Note: the PDK is modified. The flow below ran on ASAP7 with modified .lib files, in which the cells' delays, pin capacitances and power were randomly rescaled. The results are therefore not those of the original ASAP7. The other PDK files (.lef, .gds, wire RC) are unchanged.

## src/rtl/score_accumulator.sv

```systemverilog
// ---------------------------------------------------------------------------------------------
// score_accumulator
//
// Game score engine feeding the 8-digit seven-segment display controller. It runs the
// IDLE / PLAY / OVER game state machine and turns one-cycle HIT / MISS pulses into a
// saturating score with a combo multiplier. It also tracks remaining lives and, optionally,
// a high-score register.
//
// Optional feature macro: SCORE_HIGH_SCORE_EN
//   defined   : HIGH_SCORE register and NEW_HIGH flag are built.
//   undefined : HIGH_SCORE is tied to 0 and NEW_HIGH is tied to 0.
//
// Parameters:
//   BASE_POINTS   points for a hit at combo 0
//   MAX_SCORE     saturation ceiling for the score
//   COMBO_TIMEOUT idle PLAY cycles before the combo clears (>= 2)
//   LIVES         misses allowed per game (1..3)
//
// Ports:
//   CLK          in   system clock
//   RST          in   asynchronous active-high reset
//   START        in   start-game pulse (accepted in IDLE and OVER)
//   HIT          in   hit event pulse
//   MISS         in   miss event pulse
//   END_GAME     in   forced game-over pulse
//   BINARY_SCORE out  current score (registered)
//   HIGH_SCORE   out  best score since reset (registered)
//   COMBO        out  current combo level 0..7
//   LIVES_LEFT   out  remaining lives
//   STATE        out  00 IDLE, 01 PLAY, 10 OVER
//   NEW_HIGH     out  last finished game beat the previous high score
// ---------------------------------------------------------------------------------------------
module score_accumulator #(
  parameter int unsigned BASE_POINTS   = 10,
  parameter int unsigned MAX_SCORE     = 99_999_999,
  parameter int unsigned COMBO_TIMEOUT = 50_000_000,
  parameter int unsigned LIVES         = 3
) (
  input  logic        CLK,
  input  logic        RST,
  input  logic        START,
  input  logic        HIT,
  input  logic        MISS,
  input  logic        END_GAME,
  output logic [31:0] BINARY_SCORE,
  output logic [31:0] HIGH_SCORE,
  output logic [2:0]  COMBO,
  output logic [1:0]  LIVES_LEFT,
  output logic [1:0]  STATE,
  output logic        NEW_HIGH
);

  // -------------------------------------------------------------------------------------------
  // Constants
  // -------------------------------------------------------------------------------------------
  // The counter only has to reach COMBO_TIMEOUT-2: the edge that would take it to
  // COMBO_TIMEOUT-1 is the clearing edge itself.
  localparam int unsigned TmoW = (COMBO_TIMEOUT > 2) ? $clog2(COMBO_TIMEOUT) : 1;

  localparam logic [TmoW-1:0] TmoLast   = TmoW'(COMBO_TIMEOUT - 2);
  localparam logic [TmoW-1:0] TmoOne    = TmoW'(1);
  localparam logic [1:0]      LivesInit = 2'(LIVES);
  localparam logic [31:0]     MaxScore  = 32'(MAX_SCORE);
  localparam logic [31:0]     BasePts   = 32'(BASE_POINTS);
  localparam logic [2:0]      ComboMax  = 3'd7;

  typedef enum logic [1:0] {
    StIdle = 2'b00,
    StPlay = 2'b01,
    StOver = 2'b10
  } state_e;

  // -------------------------------------------------------------------------------------------
  // State
  // -------------------------------------------------------------------------------------------
  state_e state_q, state_d;

  logic [31:0]     score_q, score_d;
  logic [2:0]      combo_q, combo_d;
  logic [1:0]      lives_q, lives_d;
  logic [TmoW-1:0] tmo_q,   tmo_d;

  // -------------------------------------------------------------------------------------------
  // Event decode: one PLAY event per cycle, END_GAME > MISS > HIT > idle.
  // -------------------------------------------------------------------------------------------
  logic in_play;
  logic play_enter;
  logic ev_end;
  logic ev_miss;
  logic ev_hit;
  logic ev_idle;

  always_comb begin
    in_play    = (state_q == StPlay);
    play_enter = START && ((state_q == StIdle) || (state_q == StOver));
    ev_end     = in_play && END_GAME;
    ev_miss    = in_play && !END_GAME && MISS;
    ev_hit     = in_play && !END_GAME && !MISS && HIT;
    ev_idle    = in_play && !END_GAME && !MISS && !HIT;
  end

  // -------------------------------------------------------------------------------------------
  // Hit arithmetic: add BASE_POINTS * (combo + 1) using the pre-increment combo, then
  // clamp at MAX_SCORE. The extra sum bit keeps the clamp correct even if the add wrapped.
  // -------------------------------------------------------------------------------------------
  logic [31:0] combo_plus1;
  logic [31:0] hit_add;
  logic [32:0] hit_sum;
  logic [31:0] hit_score;
  logic [2:0]  combo_next;

  always_comb begin
    combo_plus1 = 32'(combo_q) + 32'd1;
    hit_add     = BasePts * combo_plus1;
    hit_sum     = {1'b0, score_q} + {1'b0, hit_add};
    hit_score   = (hit_sum > {1'b0, MaxScore}) ? MaxScore : hit_sum[31:0];
    combo_next  = (combo_q == ComboMax) ? ComboMax : combo_q + 3'd1;
  end

  // -------------------------------------------------------------------------------------------
  // FSM process 1: state register
  // -------------------------------------------------------------------------------------------
  always_ff @(posedge CLK or posedge RST) begin
    if (RST) begin
      state_q <= StIdle;
    end else begin
      state_q <= state_d;
    end
  end

  // -------------------------------------------------------------------------------------------
  // FSM process 2: next-state logic
  // -------------------------------------------------------------------------------------------
  always_comb begin
    state_d = state_q;
    unique case (state_q)
      StIdle: begin
        if (START) state_d = StPlay;
      end
      StPlay: begin
        if (END_GAME) begin
          state_d = StOver;
        end else if (MISS && (lives_q == 2'd1)) begin
          state_d = StOver;
        end
      end
      StOver: begin
        if (START) state_d = StPlay;
      end
      default: state_d = StIdle;
    endcase
  end

  // -------------------------------------------------------------------------------------------
  // Datapath next-state
  // -------------------------------------------------------------------------------------------
  always_comb begin
    score_d = score_q;
    combo_d = combo_q;
    lives_d = lives_q;
    tmo_d   = tmo_q;

    if (play_enter) begin
      score_d = '0;
      combo_d = '0;
      lives_d = LivesInit;
      tmo_d   = '0;
    end else if (ev_end) begin
      // Everything freezes; HIT/MISS in the same cycle are dropped.
    end else if (ev_miss) begin
      combo_d = '0;
      lives_d = lives_q - 2'd1;
      tmo_d   = '0;
    end else if (ev_hit) begin
      score_d = hit_score;
      combo_d = combo_next;
      tmo_d   = '0;
    end else if (ev_idle) begin
      if (tmo_q == TmoLast) begin
        combo_d = '0;
        tmo_d   = '0;
      end else begin
        tmo_d = tmo_q + TmoOne;
      end
    end
  end

  always_ff @(posedge CLK or posedge RST) begin
    if (RST) begin
      score_q <= '0;
      combo_q <= '0;
      lives_q <= '0;
      tmo_q   <= '0;
    end else begin
      score_q <= score_d;
      combo_q <= combo_d;
      lives_q <= lives_d;
      tmo_q   <= tmo_d;
    end
  end

  // -------------------------------------------------------------------------------------------
  // High-score tracking
  // -------------------------------------------------------------------------------------------
`ifdef SCORE_HIGH_SCORE_EN
  logic [31:0] high_q, high_d;
  logic        new_high_q, new_high_d;
  logic        over_enter;

  always_comb begin
    over_enter = in_play && (state_d == StOver);
    high_d     = high_q;
    new_high_d = new_high_q;
    if (play_enter) begin
      new_high_d = 1'b0;
    end
    // Uses the already-registered score: no hit is credited on the game-over edge.
    if (over_enter && (score_q > high_q)) begin
      high_d     = score_q;
      new_high_d = 1'b1;
    end
  end

  always_ff @(posedge CLK or posedge RST) begin
    if (RST) begin
      high_q     <= '0;
      new_high_q <= 1'b0;
    end else begin
      high_q     <= high_d;
      new_high_q <= new_high_d;
    end
  end
`endif

  // -------------------------------------------------------------------------------------------
  // FSM process 3: outputs (all straight from flops)
  // -------------------------------------------------------------------------------------------
  always_comb begin
    STATE        = state_q;
    BINARY_SCORE = score_q;
    COMBO        = combo_q;
    LIVES_LEFT   = lives_q;
`ifdef SCORE_HIGH_SCORE_EN
    HIGH_SCORE   = high_q;
    NEW_HIGH     = new_high_q;
`else
    HIGH_SCORE   = '0;
    NEW_HIGH     = 1'b0;
`endif
  end

endmodule
```

## config.mk

```make
export PLATFORM = asap7
export DESIGN_NAME = score_accumulator
export DESIGN_NICKNAME = d
export VERILOG_FILES = /design/src/rtl/score_accumulator.sv
export SDC_FILE = /design/constraint.sdc
export NUM_CORES = 1
export LEC_CHECK = 0
export BC_NLDM_LIB_FILES = /design/modified/asap7sc7p5t_AO_RVT_FF_nldm_211120.lib /design/modified/asap7sc7p5t_INVBUF_RVT_FF_nldm_220122.lib /design/modified/asap7sc7p5t_OA_RVT_FF_nldm_211120.lib /design/modified/asap7sc7p5t_SIMPLE_RVT_FF_nldm_211120.lib /design/modified/asap7sc7p5t_SEQ_RVT_FF_nldm_220123.lib
export BUFFER_PORTS_ARGS = -buffer_cell BUFx2_ASAP7_75t_R
export CAP_MARGIN = 10
export CELL_PAD_IN_SITES_DETAIL_PLACEMENT = 0
export CELL_PAD_IN_SITES_GLOBAL_PLACEMENT = 1
export CORE_UTILIZATION = 49
export CORNER = BC
export CTS_BUF_LIST = BUFx4_ASAP7_75t_R BUFx8_ASAP7_75t_R BUFx16f_ASAP7_75t_R
export DETAILED_ROUTE_END_ITERATION = 16
export PLACE_DENSITY = 0.88
export SYNTH_ARGS = -nofsm -noshare
export SYNTH_HDL_FRONTEND = slang
export SYNTH_SLANG_ARGS = --single-unit
```

## constraint.sdc

```tcl
# times in ps, capacitances in fF
create_clock -name CLK -period 1260 [get_ports CLK]
set_clock_uncertainty 15 [all_clocks]
set_input_delay 189 -clock CLK [delete_from_list [all_inputs] [get_ports CLK]]
set_output_delay 189 -clock CLK [all_outputs]
set_load 0.5 [all_outputs]
```

## asap7_excerpts/config.mk

```make
# Excerpt of asap7/config.mk
# A value set with ?= is a default, which the design's own settings replace.
export DONT_USE_CELLS          = *x1p*_ASAP7* *xp*_ASAP7*
export DONT_USE_CELLS          += SDF* ICG*
export MIN_ROUTING_LAYER       ?= M2
export MIN_CLK_ROUTING_LAYER   ?= M4
export MAX_ROUTING_LAYER       ?= M7
```

## asap7_excerpts/tech.lef

```lef
# Excerpt of asap7/lef/asap7_tech_1x_201209.lef
LAYER M1
  TYPE ROUTING ;
  DIRECTION VERTICAL ;
  PITCH 0.036 ;
  WIDTH 0.018 ;
END M1
LAYER M2
  TYPE ROUTING ;
  DIRECTION HORIZONTAL ;
  WIDTH 0.018 ;
  PITCH 0.045 0.036 ;
END M2
LAYER M3
  TYPE ROUTING ;
  DIRECTION VERTICAL ;
  PITCH 0.036 ;
  WIDTH 0.018 ;
END M3
LAYER M4
  TYPE ROUTING ;
  DIRECTION HORIZONTAL ;
  PITCH 0.048 ;
  WIDTH 0.024 ;
END M4
LAYER M5
  TYPE ROUTING ;
  DIRECTION VERTICAL ;
  PITCH 0.048 ;
  WIDTH 0.024 ;
END M5
LAYER M6
  TYPE ROUTING ;
  DIRECTION HORIZONTAL ;
  PITCH 0.064 ;
  WIDTH 0.032 ;
END M6
LAYER M7
  TYPE ROUTING ;
  DIRECTION VERTICAL ;
  PITCH 0.064 ;
  WIDTH 0.032 ;
  TYPE ROUTING ;
  DIRECTION VERTICAL ;
END M7
# Excerpt of asap7/lef/asap7sc7p5t_28_R_1x_220121a.lef
SITE asap7sc7p5t
  CLASS CORE ;
  SIZE 0.054 BY 0.270 ;
END asap7sc7p5t
```

## asap7_excerpts/setRC.tcl

```tcl
# Excerpt of asap7/setRC.tcl
# kohm/um and fF/um, for estimates until the routed wires are extracted.
set_layer_rc -layer M2 -resistance 4.62311E-02 -capacitance 1.84542E-01
set_layer_rc -layer M3 -resistance 3.63251E-02 -capacitance 1.53955E-01
set_layer_rc -layer M4 -resistance 2.03083E-02 -capacitance 1.89434E-01
set_layer_rc -layer M5 -resistance 1.93005E-02 -capacitance 1.71593E-01
set_layer_rc -layer M6 -resistance 1.18619E-02 -capacitance 1.76146E-01
set_layer_rc -layer M7 -resistance 1.25311E-02 -capacitance 1.47030E-01
set_wire_rc -signal -resistance 3.23151E-02 -capacitance 1.73323E-01
set_wire_rc -clock -resistance 5.13971E-02 -capacitance 1.44549E-01
```

## asap7_excerpts/modified/cells.lib

```liberty
/* modified .lib (not the original values) */
/* An excerpt, not the whole library; the values are the modified ones that the flow read. It holds,
   for a selection of cell families, the type with the most total area after synthesis of the first
   run. Some cells of the worst setup path after layout of the first run are included. Some of that
   path's arcs have their delay table, with only the index points near the path's slews and loads.
   Where several tables fit an arc's edges, the slowest sets its delay; tables that set no delay on
   this path are left out. Further tables are examples, with their first few index points only. All
   files have the units and conditions of the first. Everything else is left out. */
/* /design/modified/asap7sc7p5t_AO_RVT_FF_nldm_211120.lib (modified) */
library (asap7sc7p5t_AO_RVT_FF_nldm_211120) {
  delay_model : table_lookup;
  capacitive_load_unit (1,ff);
  leakage_power_unit : "1pW";
  time_unit : "1ps";
  voltage_unit : "1V";
  input_threshold_pct_fall : 50;
  input_threshold_pct_rise : 50;
  nom_voltage : 0.77;
  output_threshold_pct_fall : 50;
  output_threshold_pct_rise : 50;
  slew_lower_threshold_pct_fall : 10;
  slew_lower_threshold_pct_rise : 10;
  slew_upper_threshold_pct_fall : 90;
  slew_upper_threshold_pct_rise : 90;
  lu_table_template (delay_template_7x7_x1) {
    variable_1 : input_net_transition;
    variable_2 : total_output_net_capacitance;
  }
  power_lut_template (power_template_7x7_x1) {
    variable_1 : input_transition_time;
    variable_2 : total_output_net_capacitance;
  }
  cell (AO21x1_ASAP7_75t_R) {
    area : 0.08748;
    leakage_power () {
      value : 68.0725;
    }
    pin (Y) {
      direction : output;
      function : "(A1 * A2) + (B)";
      internal_power () {
        related_pin : "B";
        when : "(!A1 * !A2)";
        rise_power (power_template_7x7_x1) {
          index_1 ("5, 10, 20");
          index_2 ("0.72, 1.44, 2.88");
          values ( \
            "0.151967, 0.159116, 0.165316", \
            "0.14467, 0.150553, 0.15697", \
            "0.140398, 0.14573, 0.152507" \
          );
        }
      }
    }
    pin (A1) {
      direction : input;
      capacitance : 0.502206;
    }
    pin (A2) {
      direction : input;
      capacitance : 0.51368;
    }
    pin (B) {
      direction : input;
      capacitance : 0.513915;
    }
  }
  cell (AOI221x1_ASAP7_75t_R) {
    area : 0.20412;
    pin (Y) {
      direction : output;
      function : "(!A1 * !B1 * !C) + (!A1 * !B2 * !C) + (!A2 * !B1 * !C) + (!A2 * !B2 * !C)";
      timing () {
        related_pin : "A2";
        timing_sense : negative_unate;
        timing_type : combinational;
        when : "(A1 * B1 * !B2 * !C)";
        cell_rise (delay_template_7x7_x1) {
          index_1 ("10, 20, 40");
          index_2 ("0.72, 1.44, 2.88");
          values ( \
            "11.3683, 14.0549, 19.3637", \
            "13.0436, 15.8959, 21.2356", \
            "15.2686, 18.428, 24.2976" \
          );
        }
      }
    }
    pin (A1) {
      direction : input;
      capacitance : 0.790287;
    }
    pin (A2) {
      direction : input;
      capacitance : 0.753064;
    }
    pin (B1) {
      direction : input;
      capacitance : 0.792227;
    }
    pin (B2) {
      direction : input;
      capacitance : 0.75913;
    }
    pin (C) {
      direction : input;
      capacitance : 0.772206;
    }
  }
}
/* /design/modified/asap7sc7p5t_INVBUF_RVT_FF_nldm_220122.lib (modified) */
library (asap7sc7p5t_INVBUF_RVT_FF_nldm_211120) {
  lu_table_template (delay_template_7x7_x1) {
    variable_1 : input_net_transition;
    variable_2 : total_output_net_capacitance;
  }
  power_lut_template (power_template_7x7_x1) {
    variable_1 : input_transition_time;
    variable_2 : total_output_net_capacitance;
  }
  cell (BUFx2_ASAP7_75t_R) {
    area : 0.0729;
    leakage_power () {
      value : 38.2706;
    }
    pin (Y) {
      direction : output;
      function : "A";
      timing () {
        related_pin : "A";
        timing_sense : positive_unate;
        timing_type : combinational;
        cell_rise (delay_template_7x7_x1) {
          index_1 ("5, 10");
          index_2 ("1.44, 2.88, 5.76");
          values ( \
            "16.0413, 18.9322, 24.0586", \
            "17.9688, 20.8524, 25.9819" \
          );
        }
      }
      internal_power () {
        related_pin : "A";
        rise_power (power_template_7x7_x1) {
          index_1 ("5, 10");
          index_2 ("1.44, 2.88, 5.76");
          values ( \
            "0.191511, 0.200251, 0.209527", \
            "0.185779, 0.193389, 0.202219" \
          );
        }
      }
    }
    pin (A) {
      direction : input;
      capacitance : 0.450093;
    }
  }
  cell (INVx1_ASAP7_75t_R) {
    area : 0.04374;
    leakage_power () {
      value : 26.4191;
    }
    pin (Y) {
      direction : output;
      function : "!A";
      timing () {
        related_pin : "A";
        timing_sense : negative_unate;
        timing_type : combinational;
        cell_rise (delay_template_7x7_x1) {
          index_1 ("10, 20, 40, 80");
          index_2 ("1.44, 2.88");
          values ( \
            "8.15834, 11.707", \
            "10.7458, 14.9491", \
            "14.3092, 19.9399", \
            "19.3349, 26.8407" \
          );
        }
      }
    }
    pin (A) {
      direction : input;
      capacitance : 0.478601;
    }
  }
}
/* /design/modified/asap7sc7p5t_OA_RVT_FF_nldm_211120.lib (modified) */
library (asap7sc7p5t_OA_RVT_FF_nldm_211120) {
  lu_table_template (delay_template_7x7_x1) {
    variable_1 : input_net_transition;
    variable_2 : total_output_net_capacitance;
  }
  cell (OAI21x1_ASAP7_75t_R) {
    area : 0.11664;
    leakage_power () {
      value : 56.7763;
    }
    pin (Y) {
      direction : output;
      function : "(!A1 * !A2) + (!B)";
      timing () {
        related_pin : "A1";
        timing_sense : negative_unate;
        timing_type : combinational;
        cell_rise (delay_template_7x7_x1) {
          index_1 ("5, 10, 20");
          index_2 ("0.72, 1.44, 2.88");
          values ( \
            "7.54786, 9.44464, 13.1145", \
            "9.03822, 10.9052, 14.5864", \
            "11.5255, 13.8348, 17.7779" \
          );
        }
      }
    }
    pin (A1) {
      direction : input;
      capacitance : 0.867447;
    }
    pin (A2) {
      direction : input;
      capacitance : 0.755244;
    }
    pin (B) {
      direction : input;
      capacitance : 0.965223;
    }
  }
}
/* /design/modified/asap7sc7p5t_SIMPLE_RVT_FF_nldm_211120.lib (modified) */
library (asap7sc7p5t_SIMPLE_RVT_FF_nldm_250407) {
  lu_table_template (delay_template_7x7) {
    variable_1 : input_net_transition;
    variable_2 : total_output_net_capacitance;
  }
  cell (AND3x1_ASAP7_75t_R) {
    area : 0.08748;
    cell_leakage_power : 47.0721;
    leakage_power () {
      value : 47.0721;
    }
    pin (Y) {
      direction : output;
      function : "(A * B * C)";
      timing () {
        related_pin : "B";
        timing_sense : positive_unate;
        timing_type : combinational;
        cell_fall (delay_template_7x7) {
          index_1 ("5, 10");
          index_2 ("0.72, 1.44, 2.88");
          values ( \
            "14.099, 16.5993, 21.1552", \
            "16.2431, 18.7492, 23.315" \
          );
        }
      }
    }
    pin (A) {
      direction : input;
      capacitance : 0.424659;
    }
    pin (B) {
      direction : input;
      capacitance : 0.398091;
    }
    pin (C) {
      direction : input;
      capacitance : 0.419521;
    }
  }
  cell (FAx1_ASAP7_75t_R) {
    area : 0.20412;
    cell_leakage_power : 116.344;
    leakage_power () {
      value : 116.344;
    }
    pin (CON) {
      direction : output;
      function : "(!A * !B) + (!A * !CI) + (!B * !CI)";
      timing () {
        related_pin : "B";
        timing_sense : negative_unate;
        timing_type : combinational;
        when : "(A * !CI)";
        cell_fall (delay_template_7x7) {
          index_1 ("10, 20, 40");
          index_2 ("0.72, 1.44, 2.88");
          values ( \
            "14.1075, 17.2915, 23.4422", \
            "17.1216, 20.3315, 26.5373", \
            "21.4336, 25.5858, 32.7077" \
          );
        }
      }
    }
    pin (SN) {
      direction : output;
      function : "(A * B * !CI) + (A * !B * CI) + (!A * B * CI) + (!A * !B * !CI)";
    }
    pin (A) {
      direction : input;
      capacitance : 1.83895;
    }
    pin (B) {
      direction : input;
      capacitance : 2.01778;
    }
    pin (CI) {
      direction : input;
      capacitance : 1.48616;
    }
  }
  cell (NAND2x1_ASAP7_75t_R) {
    area : 0.08748;
    cell_leakage_power : 42.3532;
    leakage_power () {
      value : 42.3532;
    }
    pin (Y) {
      direction : output;
      function : "(!A) + (!B)";
      timing () {
        related_pin : "A";
        timing_sense : negative_unate;
        timing_type : combinational;
        cell_rise (delay_template_7x7) {
          index_1 ("5, 10, 20");
          index_2 ("0.72, 1.44");
          values ( \
            "7.75494, 9.7572", \
            "9.39398, 11.4082", \
            "12.2943, 14.6909" \
          );
        }
      }
    }
    pin (A) {
      direction : input;
      capacitance : 0.766076;
    }
    pin (B) {
      direction : input;
      capacitance : 0.76719;
    }
  }
  cell (NOR2x1_ASAP7_75t_R) {
    area : 0.08748;
    cell_leakage_power : 22.019;
    leakage_power () {
      value : 22.019;
    }
    pin (Y) {
      direction : output;
      function : "(!A * !B)";
      timing () {
        related_pin : "A";
        timing_sense : negative_unate;
        timing_type : combinational;
        cell_rise (delay_template_7x7) {
          index_1 ("5, 10");
          index_2 ("0.72, 1.44");
          values ( \
            "5.28561, 6.75721", \
            "6.23502, 7.75359" \
          );
        }
      }
    }
    pin (A) {
      direction : input;
      capacitance : 1.08944;
    }
    pin (B) {
      direction : input;
      capacitance : 1.10419;
    }
  }
  cell (OR2x2_ASAP7_75t_R) {
    area : 0.08748;
    pin (Y) {
      direction : output;
      function : "(A) + (B)";
      timing () {
        related_pin : "B";
        timing_sense : positive_unate;
        timing_type : combinational;
        cell_fall (delay_template_7x7) {
          index_1 ("10, 20");
          index_2 ("2.88, 5.76");
          values ( \
            "18.3522, 22.0829", \
            "21.0963, 24.8355" \
          );
        }
      }
    }
    pin (A) {
      direction : input;
      capacitance : 0.390401;
    }
    pin (B) {
      direction : input;
      capacitance : 0.388989;
    }
  }
  cell (OR3x1_ASAP7_75t_R) {
    area : 0.08748;
    cell_leakage_power : 36.4034;
    leakage_power () {
      value : 36.4034;
    }
    pin (Y) {
      direction : output;
      function : "(A) + (B) + (C)";
    }
    pin (A) {
      direction : input;
      capacitance : 0.444513;
    }
    pin (B) {
      direction : input;
      capacitance : 0.416967;
    }
    pin (C) {
      direction : input;
      capacitance : 0.439462;
    }
  }
  cell (TIEHIx1_ASAP7_75t_R) {
    area : 0.04374;
    cell_leakage_power : 0.605392;
    leakage_power () {
      value : 0.605392;
    }
    pin (H) {
      direction : output;
      function : "1";
    }
  }
  cell (XNOR2x2_ASAP7_75t_R) {
    area : 0.16038;
    cell_leakage_power : 137.385;
    leakage_power () {
      value : 137.385;
    }
    pin (Y) {
      direction : output;
      function : "(A * B) + (!A * !B)";
      timing () {
        related_pin : "B";
        timing_sense : positive_unate;
        timing_type : combinational;
        when : "A";
        cell_fall (delay_template_7x7) {
          index_1 ("10, 20");
          index_2 ("1.44, 2.88, 5.76");
          values ( \
            "19.0368, 21.5337, 25.6573", \
            "21.1095, 23.5927, 27.7291" \
          );
        }
      }
    }
    pin (A) {
      direction : input;
      capacitance : 0.714278;
    }
    pin (B) {
      direction : input;
      capacitance : 0.669464;
    }
  }
}
/* /design/modified/asap7sc7p5t_SEQ_RVT_FF_nldm_220123.lib (modified) */
library (asap7sc7p5t_SEQ_RVT_FF_nldm_220123) {
  lu_table_template (delay_template_7x7) {
    variable_1 : input_net_transition;
    variable_2 : total_output_net_capacitance;
  }
  power_lut_template (passive_power_template_7x1) {
    variable_1 : input_transition_time;
  }
  cell (DFFASRHQNx1_ASAP7_75t_R) {
    area : 0.37908;
    leakage_power () {
      value : 89.6154;
    }
    pin (QN) {
      direction : output;
      function : "IQN";
      timing () {
        related_pin : "CLK";
        timing_sense : non_unate;
        timing_type : rising_edge;
        cell_rise (delay_template_7x7) {
          index_1 ("5, 10, 20, 40");
          index_2 ("5.76, 11.52");
          values ( \
            "76.6973, 99.2516", \
            "78.7879, 101.393", \
            "82.5015, 105.098", \
            "87.8823, 110.47" \
          );
        }
      }
    }
    pin (CLK) {
      direction : input;
      capacitance : 0.477994;
      internal_power () {
        when : "(!D * !RESETN * !SETN * !QN)";
        rise_power (passive_power_template_7x1) {
          index_1 ("5, 10");
          values ( \
            "0.284325, 0.280211" \
          );
        }
      }
    }
    pin (D) {
      direction : input;
      capacitance : 0.592258;
    }
    pin (RESETN) {
      direction : input;
      capacitance : 0.762764;
    }
    pin (SETN) {
      direction : input;
      capacitance : 1.10624;
    }
    ff (IQN,IQNN) {
      clear : "!SETN";
      clocked_on : "CLK";
      next_state : "!D";
      preset : "!RESETN";
    }
  }
}
```

The following results are with the modified .lib, not the original.
# Word level (Yosys, flattened, before mapping)
# Cells that the tools add are included.
word_totals:
  reg_bits: 65
  input_bits: 6
  output_inout_bits: 72
  wordCells: 69
classes:
  n_addsub: 5
  mul: 1
  order_cmp: 1
  n_eq_ne: 9
  muxes: 25
  reduce_logical: 23
op_table:
  columns: ["operator", "count"]
  rows:
  - ["2-to-1 mux 32 bit", 5]
  - ["2-to-1 mux 26 bit", 6]
  - ["adder 32 x 8 -> 33 bit", 1]
  - ["greater-than comparator 33 x 27 -> 1 bit, second input constant", 1]
  - ["adder 26 x 1 -> 26 bit, second input constant", 1]
  - ["equality test 26 bit, second input constant", 1]
  - ["2-to-1 mux 3 bit", 7]
  - ["2-to-1 mux 2 bit", 6]
  - ["logical AND 1 bit", 8]
  - ["nonzero test 4 bit", 2]
  - ["multiplier 3 x 4 -> 7 bit, first input constant", 1]
  - ["AND reduction 2 bit", 3]
  - ["AND reduction 3 bit", 2]
  - ["adder 3 x 1 -> 4 bit, second input constant", 1]
  - ["equality test 2 x 1 -> 1 bit, second input constant", 2]
  - ["inequality test 2 bit, second input constant", 2]
  - ["one-hot mux 2 bit (2 select lines)", 1]
  - ["nonzero test 2 bit", 2]
  - ["adder 3 x 1 -> 3 bit, second input constant", 1]
  - ["equality test 3 bit, second input constant", 1]
  - ["zero test 1 bit", 3]
  - ["inequality test 3 x 2 -> 1 bit, second input constant", 1]
  - ["equality test 2 bit, second input constant", 1]
  - ["zero test 2 bit", 1]
  - ["other kinds (4)", 4]

# Longest topological paths before layout
# Gate-level depths: netlist of the first run.
logic_depth:
  ltp_word: 9
  depth_mapped: 20
  mapped_depth_nobuf: 16

# Worst setup path after synthesis of the first run
# OpenSTA, ideal clock, no wires.
synth_timing:
  kind: "input port to flip-flop"
  startpoint: "input END_GAME"
  endpoint: "register tmo_q[23]"
  setup_ps: 20.3
  arrival_ps: 462.2
  t_required_ps: 1224.7
  path_slack_ps: 762.6
  cell_stages: 11
  n_path_buf: 1
  path_cell_list: "OR3x1 > BUFx2 > AO211x2 > OR5x1 > OR3x1 > OR4x1 > OR4x1 > OR3x1 > OR3x1 > XOR2x2 > AND2x2"
synth_via:
  elab_chain_cells: 8
  elab_cells_between_ends: 14
  classes_between: "eq/ne: 1; mux: 4; reduce/logical: 9"
synth_rtl:
  columns: ["element", "line", "source"]
  rows:
  - ["start, declared", "44", "input logic END_GAME,"]
  - ["zero test 1 bit", "97, 98, 99", null]
  - ["logical AND 1 bit", "97, 98, 99", null]
  - ["logical AND 1 bit", "98, 99", null]
  - ["logical AND 1 bit", "98", "ev_hit = in_play && !END_GAME && !MISS && HIT;"]
  - ["2-to-1 mux 26 bit", "174", "end else if (ev_hit) begin"]
  - ["2-to-1 mux 26 bit", "170", "end else if (ev_miss) begin"]
  - ["2-to-1 mux 26 bit", "168", "end else if (ev_end) begin"]
  - ["2-to-1 mux 26 bit", "163", "if (play_enter) begin"]
  - ["end signal, assigned", "198", "tmo_q <= tmo_d;"]
  - ["end, declared", "81", "logic [TmoW-1:0] tmo_q, tmo_d;"]
# Several ways; a longest one is shown, not always the timed one. The select of a mux whose other input is x is not followed.
# A chain may end at the register's enable or synchronous reset.

# Worst setup path in the final report of the first run
layout_timing:
  startpoint: "register combo_q[1] (netlist: COMBO[1])"
  endpoint: "register score_q[23] (netlist: BINARY_SCORE[23])"
layout_via:
  elab_chain_cells: 9
layout_rtl:
  columns: ["element", "line", "source"]
  rows:
  - ["start, declared", "79", "logic [2:0] combo_q, combo_d;"]
  - ["start signal, assigned", "196", "combo_q <= combo_d;"]
  - ["adder 3 x 1 -> 4 bit *", "113", "combo_plus1 = 32'(combo_q) + 32'd1;"]
  - ["multiplier 3 x 4 -> 7 bit *", "114", "hit_add = BasePts * combo_plus1;"]
  - ["adder 32 x 8 -> 33 bit *", "115", "hit_sum = {1'b0, score_q} + {1'b0, hit_add};"]
  - ["greater-than comparator 33 x 27 -> 1 bit", "116", "hit_score = (hit_sum > {1'b0, MaxScore}) ? MaxScore : hit_sum[31:0];"]
  - ["2-to-1 mux 32 bit *", "116", null]
  - ["2-to-1 mux 32 bit *", "174", null]
  - ["2-to-1 mux 32 bit *", "170", null]
  - ["2-to-1 mux 32 bit *", "168", null]
  - ["2-to-1 mux 32 bit *", "163", null]
  - ["end signal, assigned", "195", "score_q <= score_d;"]
  - ["end, declared", "78", "logic [31:0] score_q, score_d;"]
# Every way passes the cells marked *; elsewhere a longest branch is shown, timed or not. The select of a mux whose other input is x is not followed.

# Use of the excerpt's cells after synthesis of the first run
synth_cells_by_type:
  columns: ["cell", "count", "area_um2"]
  rows:
  - ["DFFASRHQNx1", 60, 22.745]
  - ["BUFx2", 80, 5.832]
  - ["AO21x1", 44, 3.849]
  - ["AND3x1", 35, 3.062]
  - ["OAI21x1", 23, 2.683]
  - ["OR3x1", 30, 2.624]
  - ["INVx1", 44, 1.925]
  - ["NAND2x1", 19, 1.662]
  - ["XNOR2x2", 10, 1.604]
  - ["OR2x2", 15, 1.312]
  - ["NOR2x1", 14, 1.225]
  - ["AOI221x1", 3, 0.612]
  - ["FAx1", 2, 0.408]
  - ["TIEHIx1", 1, 0.044]
  - ["types not in the excerpt (24)", 123, 14.245]
  - ["all cells", 503, 63.831]

# Slew, load and delay along the final worst setup path of the first run
# Extracted parasitics: loads include the wires, and delays are computed at the effective capacitance, not at the whole load.
layout_path_start:
  kind: "flip-flop to flip-flop"
  launch_clock_arrival_ps: 56.6
layout_path_arcs:
  columns: ["cell", "pins", "edges", "wire_delay_in_ps", "in_slew_ps", "load_fF", "arc_delay_ps"]
  rows:
  - ["DFFASRHQNx1", "CLK to QN", "rise to rise", 0.0, 18.9, 11.25, 102.7]
  - ["XOR2x2", "B to Y", "rise to rise", 0.7, 106.2, 3.14, 43.9]
  - ["FAx1", "B to CON", "rise to fall", 0.2, 15.1, 2.18, 21.9]
  - ["INVx1", "A to Y", "fall to rise", 0.2, 32.2, 1.54, 13.2]
  - ["FAx1", "CI to CON", "rise to fall", 0.1, 16.1, 5.65, 35.8]
  - ["AO21x1", "A2 to Y", "fall to fall", 0.6, 64.9, 0.99, 24.6]
  - ["OR4x1", "D to Y", "fall to fall", 0.0, 9.9, 0.65, 23.6]
  - ["AND3x1", "B to Y", "fall to fall", 0.1, 9.8, 2.20, 21.0]
  - ["OR2x2", "B to Y", "fall to fall", 0.1, 18.8, 3.48, 21.3]
  - ["OR5x1", "E to Y", "fall to fall", 0.4, 12.6, 0.78, 30.0]
  - ["XNOR2x2", "B to Y", "fall to fall", 0.1, 11.0, 1.91, 20.0]
  - ["OR4x1", "D to Y", "fall to fall", 0.2, 9.9, 0.67, 23.7]
  - ["AND3x1", "B to Y", "fall to fall", 0.1, 9.4, 0.48, 15.2]
  - ["OR3x1", "B to Y", "fall to fall", 0.0, 7.3, 22.38, 64.7]
  - ["AND2x2", "B to Y", "fall to fall", 2.2, 110.6, 3.08, 48.1]
  - ["AOI221x1", "A2 to Y", "fall to rise", 0.2, 18.5, 0.69, 12.7]
layout_path_end:
  arrival_ps: 584.2
  t_required_ps: 1284.1
  path_slack_ps: 699.8

The following results are with the modified .lib, not the original.
==> results.py, run 1 <==
metrics = {
    "run_status": {
        "status": "finished, final reports clean",
    },
    "synth": {
        "yosysUniqueCellTypes": 38,
        "netlist_instances": 503,
        "yosys_warnings": 1,
        "syn-mean-instance-area_um2": 0.127,
        "syn-cell-area_um2": 63.8,
        "synthFlopType": "DFFASRHQNx1",
        "synth_top_area_share_pct": 35.6,
        "async_reset_ff_share_pct": 100,
        "synth_top_area_cell": "DFFASRHQNx1",
        "yosysSeqAreaShare_pct": 35.6,
        "synth_area_leaders": "DFFASRHQNx1, BUFx2, AO21x1, AND3x1, OAI21x1",
        "ys_ff_latch": 60,
    },
    "sta": {
        "period_share_pct": 44.5,
        "period_minus_slack_ps": 560,
        "fin_tns_setup_ps": 0,
        "relSlewSlack_pct": 48.0,
        "rsz0062_at_grt": "no",
        "maxSlewViolCount": 0,
        "hold_viol_final": 0,
        "setup_viol": 0,
        "timing.fmax_ghz": 1.79,
        "worst_pin_slew_ps": 166,
    },
    "floorplan": {
        "core_um2": 126,
        "die-width_um": 13.4,
        "start_util_pct": 50.8,
        "pin_count": 78,
        "fp-row-count": 41,
        "die_h_um": 13.4,
        "die-area_um2": 180,
    },
    "power": {
        "power_density_nw_per_um2": 1910,
        "seq_power_share_pct": 35.2,
        "p_comb_share_pct": 31.5,
        "total_power_uw": 130,
        "p_int_uw": 77.2,
        "switchingPower_uw": 52.4,
        "leakagePower_nw": 21.2,
        "max-vdd-ir-drop_mv": 0.728,
        "pwr-share-clk_pct": 33.3,
        "switching_share_pct": 40.4,
    },
    "grt": {
        "overflow": 0,
        "grt_pass1_wl_mm": 1.99,
        "grt_pass1_vias": 4276,
        "grt_usage_pct": 8.47,
        "grt_max_degree": 61,
    },
    "worst_hold_path": {
        "hold_path_startpoint": "BINARY_SCORE[0]",
        "worst_hold_path_type": "flip-flop to flip-flop",
    },
    "cts": {
        "clock_latency_ps": 57,
        "root_buffer": "BUFx4",
        "cts_resized": 0,
        "cts_setup_buffers": 0,
        "cts_buffer_depth": 2,
        "cts_buffers": 9,
        "cts_tree": "done",
        "hold_buffers": 0,
        "htreeDepth": 3,
        "clock_sinks": 60,
        "clk_pin_slew_ps": 19,
    },
    "place": {
        "dp.final_hpwl_um": 866,
        "routabilityCongestion": 0.556,
        "io_buffers": 39,
    },
    "layout": {
        "num-fill-cells": 719,
        "antennaDiodeCount": 0,
        "drive_gt1_share_pct": 25.7,
        "nNetsFinal": 570,
        "area_growth_pct": 6.53,
        "ff_latch_area_um2": 22.7,
        "multi_input_area_um2": 32.2,
    },
    "route": {
        "drt_iter0_drc": 135,
        "final_antenna_net_count": 0,
        "vias": 4544,
        "vias_per_cell": 7.00,
        "first_pass_iters": 4,
        "routed_wirelength_mm": 1.20,
        "route.detailed.drc": 0,
        "wire_per_inst_um": 1.85,
    },
    "critical_path": {
        "startpoint_type": "flip-flop",
        "cp.required_ps": 1284,
        "crit_type": "flip-flop to flip-flop",
        "endpoint_kind": "flip-flop",
        "cp_max_fo": 29,
        "r2r_start": "COMBO[1]",
        "cp-startpoint": "COMBO[1]",
        "arrival_ps": 584,
    },
    "run": {
        "maxCapViolations": 0,
    },
}
[synth_stat cells, types with 4 or more instances]
master and instances:
AOI21x1 10, OR2x2 15, OAI21x1 23, OA21x2 22, XNOR2x2 10, XOR2x2 10
AND2x2 19, AO21x1 44, BUFx6f 4, INVx1 44, AO221x1 4, OR3x1 30
DFFASRHQNx1 60, NOR2x1 14, AND4x1 4, AND3x1 35, OR4x1 13, BUFx2 80
OA211x2 8, NAND2x1 19, BUFx3 4, OR5x1 6
[sequential cells by signal, summed over array words and instances (netlist names)]
signal	cells
COMBO	3
STATE	2
LIVES_LEFT	2
tmo_q	26
BINARY_SCORE	27
[critical path: stages, from the launching register on]
cell and delay (ps):
DFFASRHQNx1 103, XOR2x2 44, FAx1 22, INVx1 13, FAx1 36, AO21x1 25, OR4x1 24, AND3x1 21
OR2x2 21, OR5x1 30, XNOR2x2 20, OR4x1 24, AND3x1 15, OR3x1 65, AND2x2 48, AOI221x1 13
[power groups by stage]
stage	clock network (mW)	registers [mW]	logic, mW
2_1_floorplan	0	0.0448	0.0406
3_3_place_gp	0	0.0465	0.0403
3_5_place_dp	0	0.0466	0.0406
4_1_cts	0.0442	0.0456	0.0407
5_1_grt	0.0469	0.0460	0.0434
6_report	0.0431	0.0456	0.0408
[metal layers]
metal,vias up,routed length [µm],GRT usage [%]
M2,2493,423,18.3
M6,0,0,0
M5,0,54,3.14
M1,1676,-,-
M7,-,0,0
M3,302,621,17.8
M4,73,99,2.12
[per-stage QoR]
| stage | cells | instance area [µm²] | setup WS (ps) | util (%) | hold slack [ps] |
|---|---|---|---|---|---|
| CTS | 649 | 68.0 | 704 | 54.2 | 33.7 |
| floorplan | 599 | 68.0 | 763 | - | 30.9 |
| global placement | 633 | 66.6 | 719 | 53.0 | 33.1 |
| detailed placement | 633 | 66.6 | 708 | 53.0 | 33.2 |
| finish | 649 | 68.0 | 700 | 54.2 | 34.2 |
| global route | 649 | 68.0 | 681 | 54.2 | 36.4 |
[final cells by class]
cell class	count	area share [%]
inverter	46	3.00
timing repair buffer	40	4.31
multi-input combinational	307	47.3
tie	98	6.30
clock buffer	9	1.35
clock inverter	7	0.729
tap	82	3.52
sequential	60	33.4
[layout by cell type (no fill, tap or decap), drive strengths merged, types with 2 or more instances in the layout]
master / count
NOR3: 2
AND4: 4
INV: 53
OR3: 30
AND2: 19
AO211: 2
XOR2: 10
OAI21: 23
TIEHI: 60
AO221: 4
OAI22: 2
DFFASRHQN: 60
AOI21: 10
OA211: 8
TIELO: 38
OR4: 13
AOI221: 3
FA: 2
AO22: 3
NOR2: 14
OA21: 22
OR5: 6
BUF: 49
AND3: 35
NAND2: 19
XNOR2: 10
AO21: 44
OR2: 15
[kinds of logic after synthesis]
group,synth area share [%]
buf+inv,13.8
fa+ha+maj,0.845
simple gates,22.6
flops,35.6
compound gates,22.0
xor+xnor,5.03
other cells,0.137
[path summary, 6_finish.rpt]
kind,to,slack [ps],cells past startpoint
worst max register to register,BINARY_SCORE[23],700,15
worst max-delay path,BINARY_SCORE[23],700,15
min in group asynchronous,COMBO[1],150,3
worst min-delay path,BINARY_SCORE[0],34,1
worst min register to register,BINARY_SCORE[0],34,1
max in group asynchronous,STATE[0],1037,3
Note: power is estimated with default switching activity, not from simulation.
==> run 2: changes to the inputs <==
Settings changed: ABC_AREA set to 1, CORE_UTILIZATION 49 to 41, PLACE_DENSITY 0.88 to 0.78.
Clock period 1260 ps to 480 ps, I/O delays scaled along.
The following results are with the modified .lib, not the original.
==> results.py, run 2 <==
metrics = {
    "route": {
        "first_pass_iters": 4,
        "vias_per_cell": 6.46,
        "wl_m4_um": 121,
        "wire_per_inst_um": 1.83,
        "wl_m3_um": 691,
        "vias": 4978,
        "route.detailed.drc": 0,
        "wl_m2_um": 558,
        "routed_wirelength_mm": 1.41,
        "final_antenna_net_count": 0,
        "drt_iter0_drc": 68,
        "top_layer_used": "M5",
    },
    "synth": {
        "yosysUniqueCellTypes": 38,
        "synthSimpleGateAreaFrac_pct": 27.8,
        "synth_comb_area_leader": "simple AND/OR/NAND/NOR gates",
        "synth_top_area_cell": "DFFASRHQNx1",
        "synth_top_area_share_pct": 32.0,
        "yosysSeqAreaShare_pct": 32.0,
        "synth_adder_area_share_pct": 0.574,
        "synth_compound_area_share_pct": 21.3,
        "syn-cell-area_um2": 71.2,
        "netlist_instances": 591,
        "ys_ff_latch": 60,
        "async_reset_ff_share_pct": 100,
        "synth_area_leaders": "DFFASRHQNx1, OAI21x1, NOR2x1, BUFx2, INVx1",
        "synthFlopType": "DFFASRHQNx1",
        "synth-xor-area-share_pct": 3.44,
        "synth_common_cells": "INVx1, NOR2x1, BUFx2",
        "syn-mean-instance-area_um2": 0.120,
        "yosys_warnings": 1,
        "synth.most_common_cell": "INVx1",
    },
    "grt": {
        "grt_pass1_wl_mm": 2.29,
        "grt_max_degree": 38,
        "grt_usage_pct": 7.72,
        "overflow": 0,
        "grt_pass1_vias": 4694,
    },
    "power": {
        "leakagePower_nw": 23.6,
        "total_power_uw": 443,
        "max-vdd-ir-drop_mv": 1.52,
        "power_density_nw_per_um2": 5740,
    },
    "cts": {
        "root_buffer": "BUFx4",
        "clk_pin_slew_ps": 18,
        "cts_resized": 0,
        "cts_buffer_depth": 2,
        "hold_buffers": 0,
        "clock_sinks": 60,
        "cts_buffers": 9,
        "cts_tree": "done",
        "cts_setup_buffers": 0,
        "clock_latency_ps": 58,
        "htreeDepth": 3,
    },
    "critical_path": {
        "crit_path_end": "BINARY_SCORE[21]",
        "cpPeakStageDelay_ps": 97,
        "crit_type": "flip-flop to flip-flop",
        "worst-path-stages": 16,
        "path_buf_inv": 3,
        "cp_max_fo": 18,
        "cp.required_ps": 503,
        "rrSetupSlack_ps": 69,
        "startpoint_type": "flip-flop",
        "crit_chain": "XOR2x1 -> FAx1 -> INVx1 -> FAx1 -> INVx1 -> NAND3x1 -> NOR3x1 -> OAI21x1 -> NOR3x1 -> NOR2x1 -> OAI21x1 -> NOR3x1 -> AOI21x1 -> INVx2 -> NOR2x2 -> OAI21x1",
        "ff2ff_path_depth": 16,
        "cp-startpoint": "COMBO[0]",
        "cp_slowest_cell": "DFFASRHQNx1",
        "endpoint_kind": "flip-flop",
        "rr_endpoint": "BINARY_SCORE[21]",
        "arrival_ps": 434,
        "r2r_start": "COMBO[0]",
        "critical_path.top_delay_family": "flip-flops",
    },
    "layout": {
        "antennaDiodeCount": 0,
        "drive_gt1_share_pct": 15.6,
        "final_cell_mix": "INVx1, NOR2x1, DFFASRHQNx1, TIEHIx1, OAI21x1",
        "final_common_cell": "INVx1",
        "nNetsFinal": 678,
        "largest_register_ffs": 27,
        "area_growth_pct": 8.46,
    },
    "sta": {
        "worst_pin_slew_ps": 210,
        "holdWs_ps": 13.3,
        "hold_viol_final": 0,
        "setup_viol": 0,
        "fin_tns_setup_ps": 0,
        "rsz0062_at_grt": "no",
        "period_share_pct": 85.7,
        "maxSlewViolCount": 0,
        "timing.fmax_ghz": 2.43,
        "period_minus_slack_ps": 411,
        "relSlewSlack_pct": 34.3,
    },
    "floorplan": {
        "fp-row-count": 48,
        "die-area_um2": 230,
        "die-width_um": 15.2,
        "start_util_pct": 41.8,
        "die_h_um": 15.2,
        "core_um2": 170,
        "pin_count": 78,
    },
    "worst_hold_path": {
        "hold_path_startpoint": "START",
        "worst_hold_path_type": "input pin to flip-flop",
    },
    "run_status": {
        "status": "finished, final reports clean",
    },
    "place": {
        "io_buffers": 39,
        "dp.final_hpwl_mm": 1.11,
        "routabilityCongestion": 0.536,
    },
    "run": {
        "maxCapViolations": 0,
    },
}
==> run 2: changes by cell type after synthesis, moves of 14 or more <==
cell and change:
AND2x2 -17, AO21x1 -19, AOI21x1 +14, BUFx2 -15, INVx1 +62, NAND2x1 +18, NOR2x1 +52, OAI21x1 +30
OR3x1 -29
==> run 2: how the worst min path moves through the flow <==
stage / endpoint / cells after the start
2_1_floorplan: tmo_q[13] / 1
3_3_place_gp: tmo_q[13] / 1
3_5_place_dp: tmo_q[13] / 1
4_1_cts: BINARY_SCORE[0] / 3
5_1_grt: BINARY_SCORE[0] / 3
6_report: BINARY_SCORE[0] / 3
==> run 2: cell families after synthesis <==
group | after synthesis
other cells | 2
compound gates | 133
buf+inv | 183
flops | 60
simple gates | 196
xor+xnor | 15
fa+ha+maj | 2
==> run 2: where the power goes <==
group	internal, mW	switching [mW]	total (mW)
Clock	0.0446	0.0671	0.112
Combinational	0.0771	0.111	0.189
Sequential	0.120	0.0224	0.143
Total	0.242	0.201	0.443
==> run 2: cell type report <==
type	count	area [µm²]
clock buffers	9	0.919
clock inverters	6	0.467
fillers	897	92.9
inverters	114	5.13
multi-input cells	346	37.8
flip-flops and latches	60	22.7
well taps	96	2.80
tie cells	98	4.29
repair buffers	41	3.02
==> run 2: layer usage <==
| layer | vias up | GRT usage, % |
|---|---|---|
| M6 | 0 | 0 |
| M3 | 250 | 15.2 |
| M5 | 0 | 2.24 |
| M2 | 2777 | 17.8 |
| M4 | 52 | 2.36 |
| M1 | 1899 | - |
| M7 | - | 0 |
==> run 2: per-stage QoR <==
step | util (%) | area [µm²] | worst slack [ps] | cells
3_5_place_dp | 44.6 | 75.8 | 75.9 | 755
5_1_grt | 45.4 | 77.2 | 53.4 | 770
3_3_place_gp | 44.6 | 75.8 | 86.9 | 755
4_1_cts | 45.4 | 77.2 | 71.9 | 770
2_1_floorplan | - | 75.3 | 119 | 687
6_report | 45.4 | 77.2 | 68.6 | 770
==> run 2: tightest hold or removal path, stage by stage <==
cell and delay [ps]:
BUFx2 14, AO21x1 13, OAI21x1 5
==> run 3: changes to the inputs <==
Settings changed: CORE_UTILIZATION 41 to 46, PLACE_DENSITY 0.78 to 0.83.
Clock period 480 ps to 470 ps, I/O delays scaled along.
The following results are with the modified .lib, not the original.
==> results.py, run 3 (same netlist as run 2, synthesis figures left out) <==
metrics = {
    "run": {
        "maxCapViolations": 0,
    },
    "run_status": {
        "status": "finished, final reports clean",
    },
    "layout": {
        "largest_register_ffs": 27,
        "area_growth_pct": 8.26,
        "antennaDiodeCount": 0,
        "nNetsFinal": 678,
        "drive_gt1_share_pct": 15.6,
        "num-fill-cells": 856,
        "final_cell_mix": "INVx1, NOR2x1, DFFASRHQNx1, TIEHIx1, OAI21x1",
        "final_common_cell": "INVx1",
    },
    "power": {
        "total_power_uw": 454,
        "switchingPower_uw": 206,
        "pwr-share-clk_pct": 25.5,
        "seq_power_share_pct": 32.3,
        "switching_share_pct": 45.4,
        "leakagePower_nw": 23.6,
        "p_int_uw": 248,
        "power_density_nw_per_um2": 5890,
        "p_comb_share_pct": 42.3,
        "max-vdd-ir-drop_mv": 1.65,
    },
    "grt": {
        "grt_max_degree": 61,
        "grt_pass1_vias": 4723,
        "overflow": 0,
        "grt_pass1_wl_mm": 2.24,
        "grt_usage_pct": 8.15,
    },
    "critical_path": {
        "crit_type": "flip-flop to flip-flop",
        "startpoint_type": "flip-flop",
        "cp.required_ps": 492,
        "cp_max_fo": 18,
        "ff2ff_path_depth": 16,
        "arrival_ps": 428,
        "endpoint_kind": "flip-flop",
    },
    "route": {
        "wl_m3_um": 656,
        "wire_per_inst_um": 1.78,
        "wl_m2_um": 540,
        "drt_iter0_drc": 117,
        "final_antenna_net_count": 0,
        "vias_per_cell": 6.55,
        "routed_wirelength_mm": 1.36,
        "route.detailed.drc": 0,
        "wl_m4_um": 132,
        "first_pass_iters": 2,
        "vias": 5010,
    },
    "sta": {
        "period_share_pct": 86.5,
        "timing.fmax_ghz": 2.46,
        "period_minus_slack_ps": 406,
        "relSlewSlack_pct": 43.7,
        "rsz0062_at_grt": "no",
        "hold_viol_final": 0,
        "worst_pin_slew_ps": 180,
        "maxSlewViolCount": 0,
        "setup_viol": 0,
        "fin_tns_setup_ps": 0,
    },
    "floorplan": {
        "die-area_um2": 208,
        "core_um2": 150,
        "start_util_pct": 47.4,
        "die_h_um": 14.4,
        "pin_count": 78,
        "fp-row-count": 45,
        "die-width_um": 14.4,
    },
    "cts": {
        "cts_buffers": 9,
        "root_buffer": "BUFx4",
        "clock_latency_ps": 57,
        "cts_tree": "done",
        "clock_sinks": 60,
        "htreeDepth": 3,
        "cts_resized": 0,
        "cts_setup_buffers": 0,
        "clk_pin_slew_ps": 19,
        "hold_buffers": 0,
        "cts_buffer_depth": 2,
    },
    "place": {
        "io_buffers": 39,
        "routabilityCongestion": 0.575,
        "dp.final_hpwl_mm": 1.06,
    },
    "worst_hold_path": {
        "hold_depth": 3,
        "worst_hold_path_type": "input pin to flip-flop",
    },
}
run 3: metal layers:
layer  vias to the layer above  part of all wire (%)  global-route usage, %
M1                        1899                     -                      -
M2                        2772                    40                   19.4
M3                         299                    48                   16.1
M4                          40                   9.7                   2.28
M5                           0                   2.3                   1.98
M6                           0                     0                      0
M7                           -                     0                      0
run 3: area by class of cell:
type / count / area [µm²] / share of cell area, %
well taps: 90 / 2.62 / 3.41
tie cells: 98 / 4.29 / 5.57
multi-input cells: 346 / 37.8 / 49.1
repair buffers: 41 / 3.02 / 3.92
clock inverters: 7 / 0.496 / 0.644
clock buffers: 9 / 0.919 / 1.19
flip-flops and latches: 60 / 22.7 / 29.5
inverters: 114 / 5.13 / 6.66
run 3: per-stage QoR:
step	util [%]	setup WS, ps	area (µm²)	std cells	hold slack [ps]
floorplan	-	109	75.3	687	37.8
global placement	50.3	76.7	75.6	749	39.8
detailed placement	50.3	68.0	75.6	749	39.6
CTS	51.3	65.2	77.0	765	10.8
global route	51.3	45.8	77.0	765	9.67
finish	51.3	63.6	77.0	765	12.5
run 3: power by group through the flow:
stage	Combinational, mW	Clock, mW	Sequential [mW]
6_report	0.192	0.116	0.146
3_3_place_gp	0.190	0	0.148
3_5_place_dp	0.192	0	0.149
4_1_cts	0.192	0.118	0.146
5_1_grt	0.203	0.124	0.148
2_1_floorplan	0.186	0	0.138
run 3: worst paths after layout:
path / from / endpoint / slack, ps
min in group asynchronous: RST / tmo_q[22] / 30
worst max register to register: COMBO[0] / BINARY_SCORE[21] / 64
max in group asynchronous: RST / BINARY_SCORE[7] / 359
worst min register to register: tmo_q[13] / tmo_q[13] / 41
worst min-delay path: START / BINARY_SCORE[0] / 12
worst max-delay path: COMBO[0] / BINARY_SCORE[21] / 64
run 3: worst max-delay path, cell delays in order (launching register included):
cell and delay (ps):
DFFASRHQNx1 96, XOR2x1 33, FAx1 35, INVx1 18
FAx1 34, INVx1 11, NAND3x1 18, NOR3x1 9
OAI21x1 14, NOR3x1 13, NOR2x1 12, OAI21x1 11
NOR3x1 8, AOI21x1 12, INVx2 9, NOR2x2 18
OAI21x1 14
